[src/rtl/pipe_pkg.sv]
// Shared constants for the F->D pipeline boundary of the MIPS core.
//   ST_*             : encoding of the instruction re-timing state
//   EXC_NONE         : exception code meaning "no exception"
//   DEF_*            : default reset PC, exception handler entry, bubble word
package pipe_pkg;

    localparam logic [1:0] ST_NORMAL = 2'd0;  // D shows the live IM read data
    localparam logic [1:0] ST_HELD   = 2'd1;  // D shows the captured instruction
    localparam logic [1:0] ST_SQUASH = 2'd2;  // D shows a bubble

    localparam int unsigned EXC_NONE = 0;

    localparam logic [31:0] DEF_RESET_PC     = 32'h0000_3000;
    localparam logic [31:0] DEF_HANDLER_PC   = 32'h0000_4180;
    localparam logic [31:0] DEF_BUBBLE_INSTR = 32'h0000_0000;

endpackage

[src/rtl/instr_hold_buf.sv]
// Re-times the synchronous-read instruction memory output for the D stage.
// Ports:
//   clk, reset      : clock, synchronous active-high reset
//   stall_i         : hold D contents
//   flush_i         : exception entry, ERET or D kill this cycle
//   exc_nonzero_i   : instruction in D carries an exception
//   instr_i         : IM read data for the PC registered last edge
//   instr_o         : instruction presented to D (combinational)
module instr_hold_buf
    import pipe_pkg::*;
#(
    parameter int unsigned          INSTR_W      = 32,
    parameter logic [INSTR_W-1:0]   BUBBLE_INSTR = INSTR_W'(DEF_BUBBLE_INSTR)
) (
    input  logic               clk,
    input  logic               reset,
    input  logic               stall_i,
    input  logic               flush_i,
    input  logic               exc_nonzero_i,
    input  logic [INSTR_W-1:0] instr_i,
    output logic [INSTR_W-1:0] instr_o
);

    logic [1:0]         state_q, state_d;
    logic [INSTR_W-1:0] hold_q;

    always_comb begin
        state_d = state_q;
        if (flush_i) begin
            state_d = ST_SQUASH;
        end else if (!stall_i) begin
            state_d = ST_NORMAL;
        end else if (state_q == ST_NORMAL) begin
            // First stalled edge: the live IM data is about to go stale.
            state_d = ST_HELD;
        end
    end

    always_comb begin
        if (state_q == ST_SQUASH || exc_nonzero_i) begin
            instr_o = BUBBLE_INSTR;
        end else if (state_q == ST_HELD) begin
            instr_o = hold_q;
        end else begin
            instr_o = instr_i;
        end
    end

    // Capturing the visible word every edge means HELD re-captures itself.
    always_ff @(posedge clk) begin
        if (reset) begin
            state_q <= ST_SQUASH;
            hold_q  <= BUBBLE_INSTR;
        end else begin
            state_q <= state_d;
            hold_q  <= instr_o;
        end
    end

endmodule

[src/rtl/if_id_stage_reg.sv]
// F->D pipeline boundary register with CP0 exception support.
// Ports:
//   clk, reset          : clock, synchronous active-high reset
//   stall               : hold D contents
//   exc_req / eret      : exception entry / ERET commit (flush D)
//   epc                 : ERET return PC
//   kill_d              : squash only the instruction entering D
//   in_pc/in_exc/in_is_cf/in_instr : F-stage values and IM read data
//   out_pc/out_exc/out_bd/out_valid/out_instr : D-stage values
//   stall_cnt           : saturating count of stalled edges
module if_id_stage_reg
    import pipe_pkg::*;
#(
    parameter int unsigned          PC_W         = 32,
    parameter int unsigned          INSTR_W      = 32,
    parameter int unsigned          EXC_W        = 5,
    parameter logic [PC_W-1:0]      RESET_PC     = PC_W'(DEF_RESET_PC),
    parameter logic [PC_W-1:0]      HANDLER_PC   = PC_W'(DEF_HANDLER_PC),
    parameter logic [INSTR_W-1:0]   BUBBLE_INSTR = INSTR_W'(DEF_BUBBLE_INSTR),
    parameter int unsigned          CNT_W        = 16
) (
    input  logic               clk,
    input  logic               reset,
    input  logic               stall,
    input  logic               exc_req,
    input  logic               eret,
    input  logic [PC_W-1:0]    epc,
    input  logic               kill_d,
    input  logic [PC_W-1:0]    in_pc,
    input  logic [EXC_W-1:0]   in_exc,
    input  logic               in_is_cf,
    input  logic [INSTR_W-1:0] in_instr,
    output logic [PC_W-1:0]    out_pc,
    output logic [EXC_W-1:0]   out_exc,
    output logic               out_bd,
    output logic               out_valid,
    output logic [INSTR_W-1:0] out_instr,
    output logic [CNT_W-1:0]   stall_cnt
);

    logic [PC_W-1:0]  pc_q,  pc_d;
    logic [EXC_W-1:0] exc_q, exc_d;
    logic             bd_q,  bd_d;
    logic             valid_q, valid_d;
    logic [CNT_W-1:0] cnt_q, cnt_d;
    logic             flush;

    assign flush = exc_req | eret | kill_d;

    always_comb begin
        pc_d    = pc_q;
        exc_d   = exc_q;
        bd_d    = bd_q;
        valid_d = valid_q;
        cnt_d   = cnt_q;
        if (exc_req) begin
            pc_d    = HANDLER_PC;
            exc_d   = EXC_W'(EXC_NONE);
            bd_d    = 1'b0;
            valid_d = 1'b0;
        end else if (eret) begin
            pc_d    = epc;
            exc_d   = EXC_W'(EXC_NONE);
            bd_d    = 1'b0;
            valid_d = 1'b0;
        end else if (kill_d) begin
            pc_d    = in_pc;
            exc_d   = EXC_W'(EXC_NONE);
            bd_d    = 1'b0;
            valid_d = 1'b0;
        end else if (!stall) begin
            pc_d    = in_pc;
            exc_d   = in_exc;
            bd_d    = in_is_cf;
            valid_d = 1'b1;
        end else if (cnt_q != '1) begin
            cnt_d = cnt_q + CNT_W'(1);
        end
    end

    always_ff @(posedge clk) begin
        if (reset) begin
            pc_q    <= RESET_PC;
            exc_q   <= EXC_W'(EXC_NONE);
            bd_q    <= 1'b0;
            valid_q <= 1'b0;
            cnt_q   <= '0;
        end else begin
            pc_q    <= pc_d;
            exc_q   <= exc_d;
            bd_q    <= bd_d;
            valid_q <= valid_d;
            cnt_q   <= cnt_d;
        end
    end

    instr_hold_buf #(
        .INSTR_W      (INSTR_W),
        .BUBBLE_INSTR (BUBBLE_INSTR)
    ) u_hold (
        .clk           (clk),
        .reset         (reset),
        .stall_i       (stall),
        .flush_i       (flush),
        .exc_nonzero_i (exc_q != EXC_W'(EXC_NONE)),
        .instr_i       (in_instr),
        .instr_o       (out_instr)
    );

    assign out_pc    = pc_q;
    assign out_exc   = exc_q;
    assign out_bd    = bd_q;
    assign out_valid = valid_q;
    assign stall_cnt = cnt_q;

endmodule
[config.mk]
export PLATFORM = ihp-sg13g2
export DESIGN_NAME = if_id_stage_reg
export DESIGN_NICKNAME = d
export VERILOG_FILES = /design/src/rtl/pipe_pkg.sv /design/src/rtl/instr_hold_buf.sv /design/src/rtl/if_id_stage_reg.sv
export SDC_FILE = /design/constraint.sdc
export NUM_CORES = 1
export LEC_CHECK = 0
export ABC_CLOCK_PERIOD_IN_PS = 1250
export BUFFER_PORTS_ARGS = -buffer_cell sg13g2_buf_2
export CORE_ASPECT_RATIO = 1.1
export CORE_UTILIZATION = 47
export DETAILED_ROUTE_END_ITERATION = 7
export PLACE_DENSITY = 0.78
export SETUP_SLACK_MARGIN = 0.3
export SLEW_MARGIN = 10
export SYNTH_ARGS = -nofsm -noshare
export SYNTH_HDL_FRONTEND = slang
export SYNTH_HIERARCHICAL = 1
export SYNTH_SLANG_ARGS = --single-unit
[constraint.sdc]
create_clock -name clk -period 1.25 [get_ports clk]
set_input_delay 0.125 -clock clk [delete_from_list [all_inputs] [get_ports clk]]
set_output_delay 0.125 -clock clk [all_outputs]
set_load 0.03 [all_outputs]
==> results of run 1 <==
[routing by layer]
layer   up-vias  share of wire, %
Metal1     2836                 -
Metal2     2565                55
Metal3      279                39
Metal4        2               6.1
Metal5        -             0.027
[synth_stat cells, types with 7 or more instances]
library cell  number
nor2b_1           41
buf_8              7
buf_2              9
nand2b_1          36
mux2_1             8
and3_1            34
nor2_1            46
dfrbpq_1          89
buf_1             27
nor3_2            41
inv_1              8
o21ai_1            7
a221oi_1          29
nor3_1            60
a21oi_1           55
nand2_1           40
[kinds of logic after synthesis]
logic type | count (synthesis) | synth area share [%]
buffers and inverters | 59 | 7.823
and+or+nand+nor | 327 | 34.25
AOI/OAI and AO/OA | 97 | 10.97
muxes | 8 | 1.508
other | 2 | 0.1508
DFF | 89 | 45.30
[critical path, cell delays in order, from the launching register on]
cell and delay, ps:
dfrbpq_2 190, nor4_2 140, nand2b_1 130, buf_8 130, buf_4 100, nor3_2 130, buf_8 120
[metrics by stage]
stage	cell area [um^2]	setup TNS, ps	instances	hold slack [ps]	power, uW
global route	14580	-9798	985	9.162	7792
CTS	14140	-2393	966	8.982	7558
detailed placement	12260	0	900	295.6	4565
floorplan	10530	0	669	206.4	4345
global placement	12250	0	899	286.2	4548
finish	14580	-3260	985	11.93	7568
[registers in the layout, summed over array words and instances (netlist names)]
register / count
out_exc: 5
stall_cnt: 16
out_pc: 32
u_hold/hold_q: 32
out_valid: 1
out_bd: 1
u_hold/state_q: 2
[worst max-delay path by stage]
stage	cells past startpoint	endpoint
6_report	6	out_instr[10]
3_3_place_gp	6	out_pc[19]
4_1_cts	6	out_instr[4]
5_1_grt	6	out_instr[20]
3_5_place_dp	8	out_pc[5]
2_1_floorplan	4	stall_cnt[10]
[area by class of cell]
cell class	instances	area, um^2	share of cell area, %
clock buffers	25	807.4	5.539
clock inverters	7	38.10	0.2614
inverters	9	54.43	0.3734
multi-input cells	432	4835	33.17
flip-flops and latches	89	4393	30.13
tie cells	89	645.9	4.431
repair buffers	334	3803	26.09
[power by group]
part	switching (uW)	internal, uW
clock network	914	2000
registers	22.7	3930
logic	371	331
total	1310	6260
[repair_timing]
action                                 in CTS  in global routing
pin swaps                                  40                 29
setup buffers                              32                 19
hold buffers                                2                  0
gates resized for setup                   103                 34
setup endpoints to repair                  80                 90
endpoints found under the hold margin       1                  0
==> results.cfg, run 1 <==
[run_status]
outcome = finished, violations left
violations = max-fanout violations, negative setup slack

[sta]
fin_crit_sh_pct = 109.0
max_slew_margin_pct = 88.16
setup_slack_ps = -112.4
fin_worst_skew_ps = 7.351
rsz0062_at_grt = true
fin_crit_ps = 1362
drv_slew = 0
tightestPinTransition_ps = 296.8
fmax_ghz = 0.7340
drv_fanout = 1
hold_viol = 0
setup_violations = 63

[global_route]
antenna_found_initial = 0
gr-usage-metal4_pct = 0.1855
grt_util_metal3_pct = 14.20
grt_pass1_vias = 5470
grt_usage_pct = 10.53
grt_max_degree = 17
grt_first_pass_wirelength_mm = 37.96
top_usage_layer = Metal2
grt_overflow = 0
use_metal2_pct = 29.39

[clock_network]
numCtsBuffers = 17
cts_buffer_depth = 2
insertion_delay_ps = 300
clk_transition_reported_paths_ps = 30
cts_tree = built
numClockSinks = 89
cts_root_buf = buf_8
htree_levels = 4

[floorplanning]
ios = 195
start_util_pct = 48.07
die_w_um = 171.4
die_area_um2 = 31730
tap_cells = 0
core_um2 = 20030
die_h_um = 185.1
rows = 39

[detailed_routing]
drtPass1Iterations = 5
vias = 5682
ant_nets = 0
finalWirelength_mm = 26.06
route.detailed.drc = 0
drt_iter0_markers = 487
vias_per_cell = 5.769
wl_metal2_mm = 14.41
routedWlPerCell_um = 26.45
route.metal3.wl_mm = 10.06
wl_metal4_mm = 1.584

[min_path]
hold-path-cell-count = 2
hold_path_class = in -> reg
whs_endpoint = out_pc[7]
min-delay-start = reset

[place]
post-place-ws_ps = 43.94
dp.final_hpwl_mm = 19.24
port_buffers = 194
finalWeightedCongestion = 0.6214

[worst_setup_path]
ff2ff_path_depth = 10
r2r_end = u_hold/hold_q[5]
path_class = reg -> out
crit_path_start = out_exc[1]
endpoint_kind = output pin
reg2reg_from = out_exc[1]
reg2reg_setup_slack_ps = -70
cp.required_ps = 1120
cp.arrival_ps = 1240
crit_fanout = 7
critPathLaunchType = flop

[layout]
final_cell_mix = 190 x buf_2, 90 x buf_1, 89 x tiehi
drive_above_1_share_pct = 38.48
syn2layout_area_growth_pct = 51.44
antenna_cells = 0
fillers = 844
nNetsFinal = 1080
fin_util_pct = 72.79
mostFrequentLayoutCell = buf_2

[synthesis]
synth_top_area_cell = dfrbpq_1
synthesis.area_um2 = 9625
ys_warn_count = 4
synthFlopType = dfrbpq_1
seq_area_frac_synth_pct = 45.30
yosys-top-cells-area = dfrbpq_1 45%, nor3_2 7.0%, nor3_1 5.7%, a21oi_1 5.2%, and3_1 4.5%
syn_inst = 582
postSynthAreaPerCell_um2 = 16.54
ys_types = 32
yosys.area.top_type_share_pct = 45.30
ys_ff_latch = 89

[flow_run]
maxCapViolCount = 0

[power]
vdd_drop_max_mv = 19.73
p_per_area_nw_per_um2 = 519.2
p_leak_uw = 0.4819
(Power assumes the default switching activity.)
==> run 2: changes to the inputs <==
- CORE_UTILIZATION: 47 -> 46
- PLACE_DENSITY: 0.78 -> 0.79
- SYNTH_HIERARCHICAL: 1 -> unset
==> run 2 against run 1 <==
Compared with the run above:
- the flow still finishes with violations (max-fanout violations, negative setup slack)
- clock-buffer cell count stayed put
- flip-flop and latch count unchanged
- sequential power hardly changed
- global-route usage down 0.18 points
- maximum frequency shrank 5.3%
- highest routed layer is now Metal4
==> results.cfg, run 2 <==
[run_status]
outcome = finished, violations left
violations = max-fanout violations, negative setup slack

[synthesis]
ys_warn_count = 1
ys_types = 30
synth_top_area_cell = dfrbpq_1
yosys-top-cells-area = dfrbpq_1 52%, mux2_1 8.5%, and2_1 7.4%, a221oi_1 5.0%, nor3_1 4.4%
yosys.area.top_type_share_pct = 52.30
synthFlopType = dfrbpq_1
synthesis.area_um2 = 8337
yosys-top-cells-count = 89 x dfrbpq_1, 68 x and2_1, 45 x nor2_1, 40 x nor3_1
seq_area_frac_synth_pct = 52.30
ys_ff_latch = 89
syn_inst = 477
yosysMostFrequentCell = dfrbpq_1
postSynthAreaPerCell_um2 = 17.48

[clock_network]
cts_buffer_depth = 2
htree_levels = 4
numCtsBuffers = 17
clk_transition_reported_paths_ps = 40
numClockSinks = 89
cts_tree = built
cts_root_buf = buf_4
insertion_delay_ps = 340

[place]
post-place-ws_ps = -24.95
dp.cells = 776
place_area_um2 = 10960
finalWeightedCongestion = 0.5781
dp.final_hpwl_mm = 16.56
port_buffers = 194

[sta]
setup_slack_ps = -188.3
max_slew_margin_pct = 90.61
hold_viol = 0
fin_worst_skew_ps = 4.599
drv_fanout = 1
drv_slew = 0
fin_crit_sh_pct = 115.1
tightestPinTransition_ps = 235.4
fin_setup_tns_ps = -4948
rsz0062_at_grt = true
setup_violations = 61
fmax_ghz = 0.6953
fin_crit_ps = 1438

[layout]
final_cell_mix = 180 x buf_2, 89 x tiehi, 73 x buf_1
fillers = 756
drive_above_1_share_pct = 38.34
fin_cells = 858
mostFrequentLayoutCell = buf_2
syn2layout_area_growth_pct = 52.19
fin_util_pct = 73.03
nNetsFinal = 953
final_cell_area_um2 = 12690
antenna_cells = 0

[detailed_routing]
wl_metal2_mm = 12.66
vias = 4548
drtPass1Iterations = 4
route.metal3.wl_mm = 8.866
routedWlPerCell_um = 25.91
finalWirelength_mm = 22.23
wl_metal4_um = 711
ant_nets = 0
route.detailed.drc = 0
vias_per_cell = 5.301
drt_iter0_markers = 258

[worst_setup_path]
cp.arrival_ps = 1310
reg2reg_setup_slack_ps = -20
endpoint_kind = output pin
path_class = reg -> out
critPathLaunchType = flop
cp.required_ps = 1120
crit_fanout = 7

[power]
switchingPower_uw = 1071
vdd_drop_max_mv = 6.022
combPwrFrac_pct = 9.1
p_per_area_nw_per_um2 = 497.5
power_frac_seq_pct = 62.4
p_leak_uw = 0.4038
swShare_pct = 16.96
p_int_uw = 5242
clkPwrFrac_pct = 28.5

[min_path]
hold_path_class = in -> reg

[floorplanning]
die_h_um = 176.2
ios = 195
tap_cells = 0
core_um2 = 17370
die_area_um2 = 28780
start_util_pct = 47.98
rows = 36
die_w_um = 163.4

[global_route]
antenna_found_initial = 0
grt_pass1_vias = 4644
grt_max_degree = 17
grt_usage_pct = 10.35
grt_first_pass_wirelength_mm = 33.20
grt_overflow = 0

[flow_run]
maxCapViolCount = 0
==> run 2: changes by cell type in the layout (fill, tap and decap cells not counted), moves of 20 or more <==
cell,before,now
mux2_1,8,39
nand2b_1,36,5
nand2_1,39,9
buf_16,21,1
nor3_2,69,12
and2_1,2,37
and3_1,34,1
a21oi_1,42,16
and2_2,0,31
==> run 2: final timing paths <==
path / depth (start not counted) / start / endpoint
setup / recovery: 7 / out_exc[1] / out_instr[11]
hold / removal: 4 / in_is_cf / out_bd
setup reg to reg: 8 / out_exc[1] / u_hold.hold_q[0]
hold reg to reg: 2 / out_valid / out_valid
==> run 2: repair_timing <==
action	4_1_cts	5_1_grt
endpoints found under the setup margin	80	82
pin swaps	23	18
gates resized for setup	103	22
setup buffers	35	13
hold buffers	2	0
endpoints found under the hold margin	3	0
==> run 2: per-layer routing <==
| layer | GRT usage, % | up-vias | part of all wire [%] |
|---|---|---|---|
| Metal5 | 0 | - | 0 |
| Metal3 | 14.96 | 133 | 40 |
| Metal2 | 27.43 | 2029 | 57 |
| Metal4 | 0.3605 | 0 | 3.2 |
| Metal1 | - | 2386 | - |
==> run 2: layout make-up <==
cell class                 count  area [um^2]  share of cell area, %
clock inverter                 7        38.10                 0.3003
multi-input combinational    335         3754                  29.59
tie                           89        645.9                  5.091
sequential                    89         4391                  34.61
inverter                      10        56.25                 0.4433
timing repair buffer         303         3353                  26.43
clock buffer                  25        450.0                  3.546
==> run 2: kinds of logic after synthesis <==
logic type,count (synthesis),share of synthesized area (%)
compound gates,64,9.074
buf+inv,52,5.114
flops,89,52.30
mux,39,8.488
other cells,1,0.08705
simple gates,232,24.94
==> run 2: critical path, cell delays in order (launching register included) <==
cell	delay, ps
dfrbpq_2	190
or4_1	210
nor3_2	120
buf_8	110
buf_1	70
buf_2	80
and2_2	110
buf_8	80
==> run 2: power by group through the flow <==
stage | clock [uW] | combinational, uW | sequential [uW]
CTS | 1820 | 564 | 3940
finish | 1800 | 577 | 3940
floorplan | 0 | 255 | 4030
global placement | 0 | 517 | 3980
global route | 1930 | 627 | 3940
detailed placement | 0 | 530 | 3980
==> run 2: through the flow <==
stage | hold WS [ps] | total power [uW]
2_1_floorplan | 206.4 | 4283
6_report | 23.20 | 6313
4_1_cts | 7.686 | 6325
3_5_place_dp | 290.6 | 4511
3_3_place_gp | 285.2 | 4496
5_1_grt | 4.246 | 6502
==> run 3: changes to the inputs <==
- HOLD_SLACK_MARGIN: unset -> 0.12
==> run 3 against run 2 <==
Compared with the run above:
- the run still ends with max-fanout violations, negative setup slack unresolved
- sequential share of layout area decreased by 2.8 points
- combinational power increased by 27%
- clock-buffer cell count unchanged
- final cell count increased by 7.9%
- power increased by 2.5%
- design area increased by 8.9%
- flip-flop and latch count unchanged
- critical endpoint is now out_instr[3]
==> results.cfg, run 3 (synthesis results as in run 2) <==
[floorplanning]
tap_cells = 0
die_h_um = 176.2
die_area_um2 = 28780
die_w_um = 163.4
core_um2 = 17370
ios = 195
rows = 36
start_util_pct = 47.98

[clock_network]
insertion_delay_ps = 340
clk_transition_reported_paths_ps = 40
htree_levels = 4
numClockSinks = 89
cts_hold_buf = 69
cts_tree = built
cts_buffer_depth = 2
cts_root_buf = buf_4
numCtsBuffers = 17

[layout]
mostFrequentLayoutCell = buf_2
syn2layout_area_growth_pct = 65.79
fin_util_pct = 79.55
drive_above_1_share_pct = 36.83
fillers = 646
nNetsFinal = 1021
final_cell_mix = 187 x buf_2, 89 x tiehi, 72 x dfrbpq_1
antenna_cells = 0

[sta]
setup_violations = 63
fin_crit_sh_pct = 116.3
fin_setup_tns_ps = -5906
tightestPinTransition_ps = 235.1
drv_fanout = 1
setup_slack_ps = -204.4
drv_slew = 0
fin_worst_skew_ps = 5.655
fmax_ghz = 0.6876
rsz0062_at_grt = true
hold_viol = 0
max_slew_margin_pct = 90.63
fin_crit_ps = 1454

[global_route]
grt_pass1_vias = 5138
grt_max_degree = 17
antenna_found_initial = 0
grt_first_pass_wirelength_mm = 38.43
grt_overflow = 0
grt_usage_pct = 12.19

[detailed_routing]
ant_nets = 0
vias = 5169
route.detailed.drc = 0
drtPass1Iterations = 5
vias_per_cell = 5.582
routedWlPerCell_um = 28.14
drt_iter0_markers = 334
finalWirelength_mm = 26.06

[worst_setup_path]
cp.required_ps = 1120
endpoint_kind = output pin
path_class = reg -> out
critPathLaunchType = flop
cp.arrival_ps = 1330
crit_fanout = 7

[min_path]
hold_path_class = in -> reg

[flow_run]
maxCapViolCount = 0

[power]
p_per_area_nw_per_um2 = 468.1
vdd_drop_max_mv = 6.096
power_uw = 6471
p_leak_uw = 0.3640

[run_status]
outcome = finished, violations left
violations = max-fanout violations, negative setup slack

[place]
dp.final_hpwl_mm = 16.56
finalWeightedCongestion = 0.5781
port_buffers = 194
## run 3: repair_timing
action,4_1_cts,5_1_grt
gates resized for setup,103,33
endpoints found under the setup margin,80,112
setup buffers,35,14
pin swaps,23,11
hold endpoints to repair,75,32
## run 3: routing by layer
layer	GRT usage, %	share of wire (%)	vias to the layer above	wire (um)
Metal1	-	-	2518	-
Metal2	33.39	54	2367	14170
Metal4	2.398	9.2	10	2395
Metal5	0	0.069	-	18
Metal3	15.21	36	274	9479
## run 3: report_power, final
group          switching (uW)  total [uW]  internal [uW]
logic                     348         735            388
clock network             740        1790           1050
registers                22.6        3940           3920
## run 3: final cells by class
| cell class | count | area, um^2 | area share, % |
|---|---|---|---|
| Clock buffer | 25 | 450.0 | 3.255 |
| Clock inverter | 7 | 38.10 | 0.2757 |
| Timing Repair Buffer | 371 | 4473 | 32.36 |
| Multi-Input combinational cell | 335 | 3767 | 27.25 |
| Sequential cell | 89 | 4391 | 31.77 |
| Tie cell | 89 | 645.9 | 4.673 |
| Inverter | 10 | 58.06 | 0.4201 |
## run 3: metrics by stage
step	instances	instance area (um^2)	setup slack, ps	hold slack (ps)
global placement	776	10960	73.51	285.2
finish	926	13820	-204.4	55.55
CTS	912	13570	-178.3	36.53
global route	926	13820	-276.6	24.48
floorplan	565	9217	171.1	206.4
detailed placement	776	10960	-24.95	290.6
## run 3: worst paths after layout
check | cells after the start | startpoint | slack, ps | to
setup / recovery | 7 | out_exc[1] | -200 | out_instr[3]
hold / removal | 3 | in_instr[8] | 60 | u_hold.hold_q[8]
setup reg to reg | 8 | out_exc[1] | -30 | u_hold.hold_q[0]
hold reg to reg | 2 | out_valid | 310 | out_valid
## run 3: critical path, stage by stage, from the launching register on
cell	delay, ps
dfrbpq_2	190
or4_1	220
nor3_2	120
buf_8	110
buf_2	80
buf_8	80
and2_2	110
buf_8	80
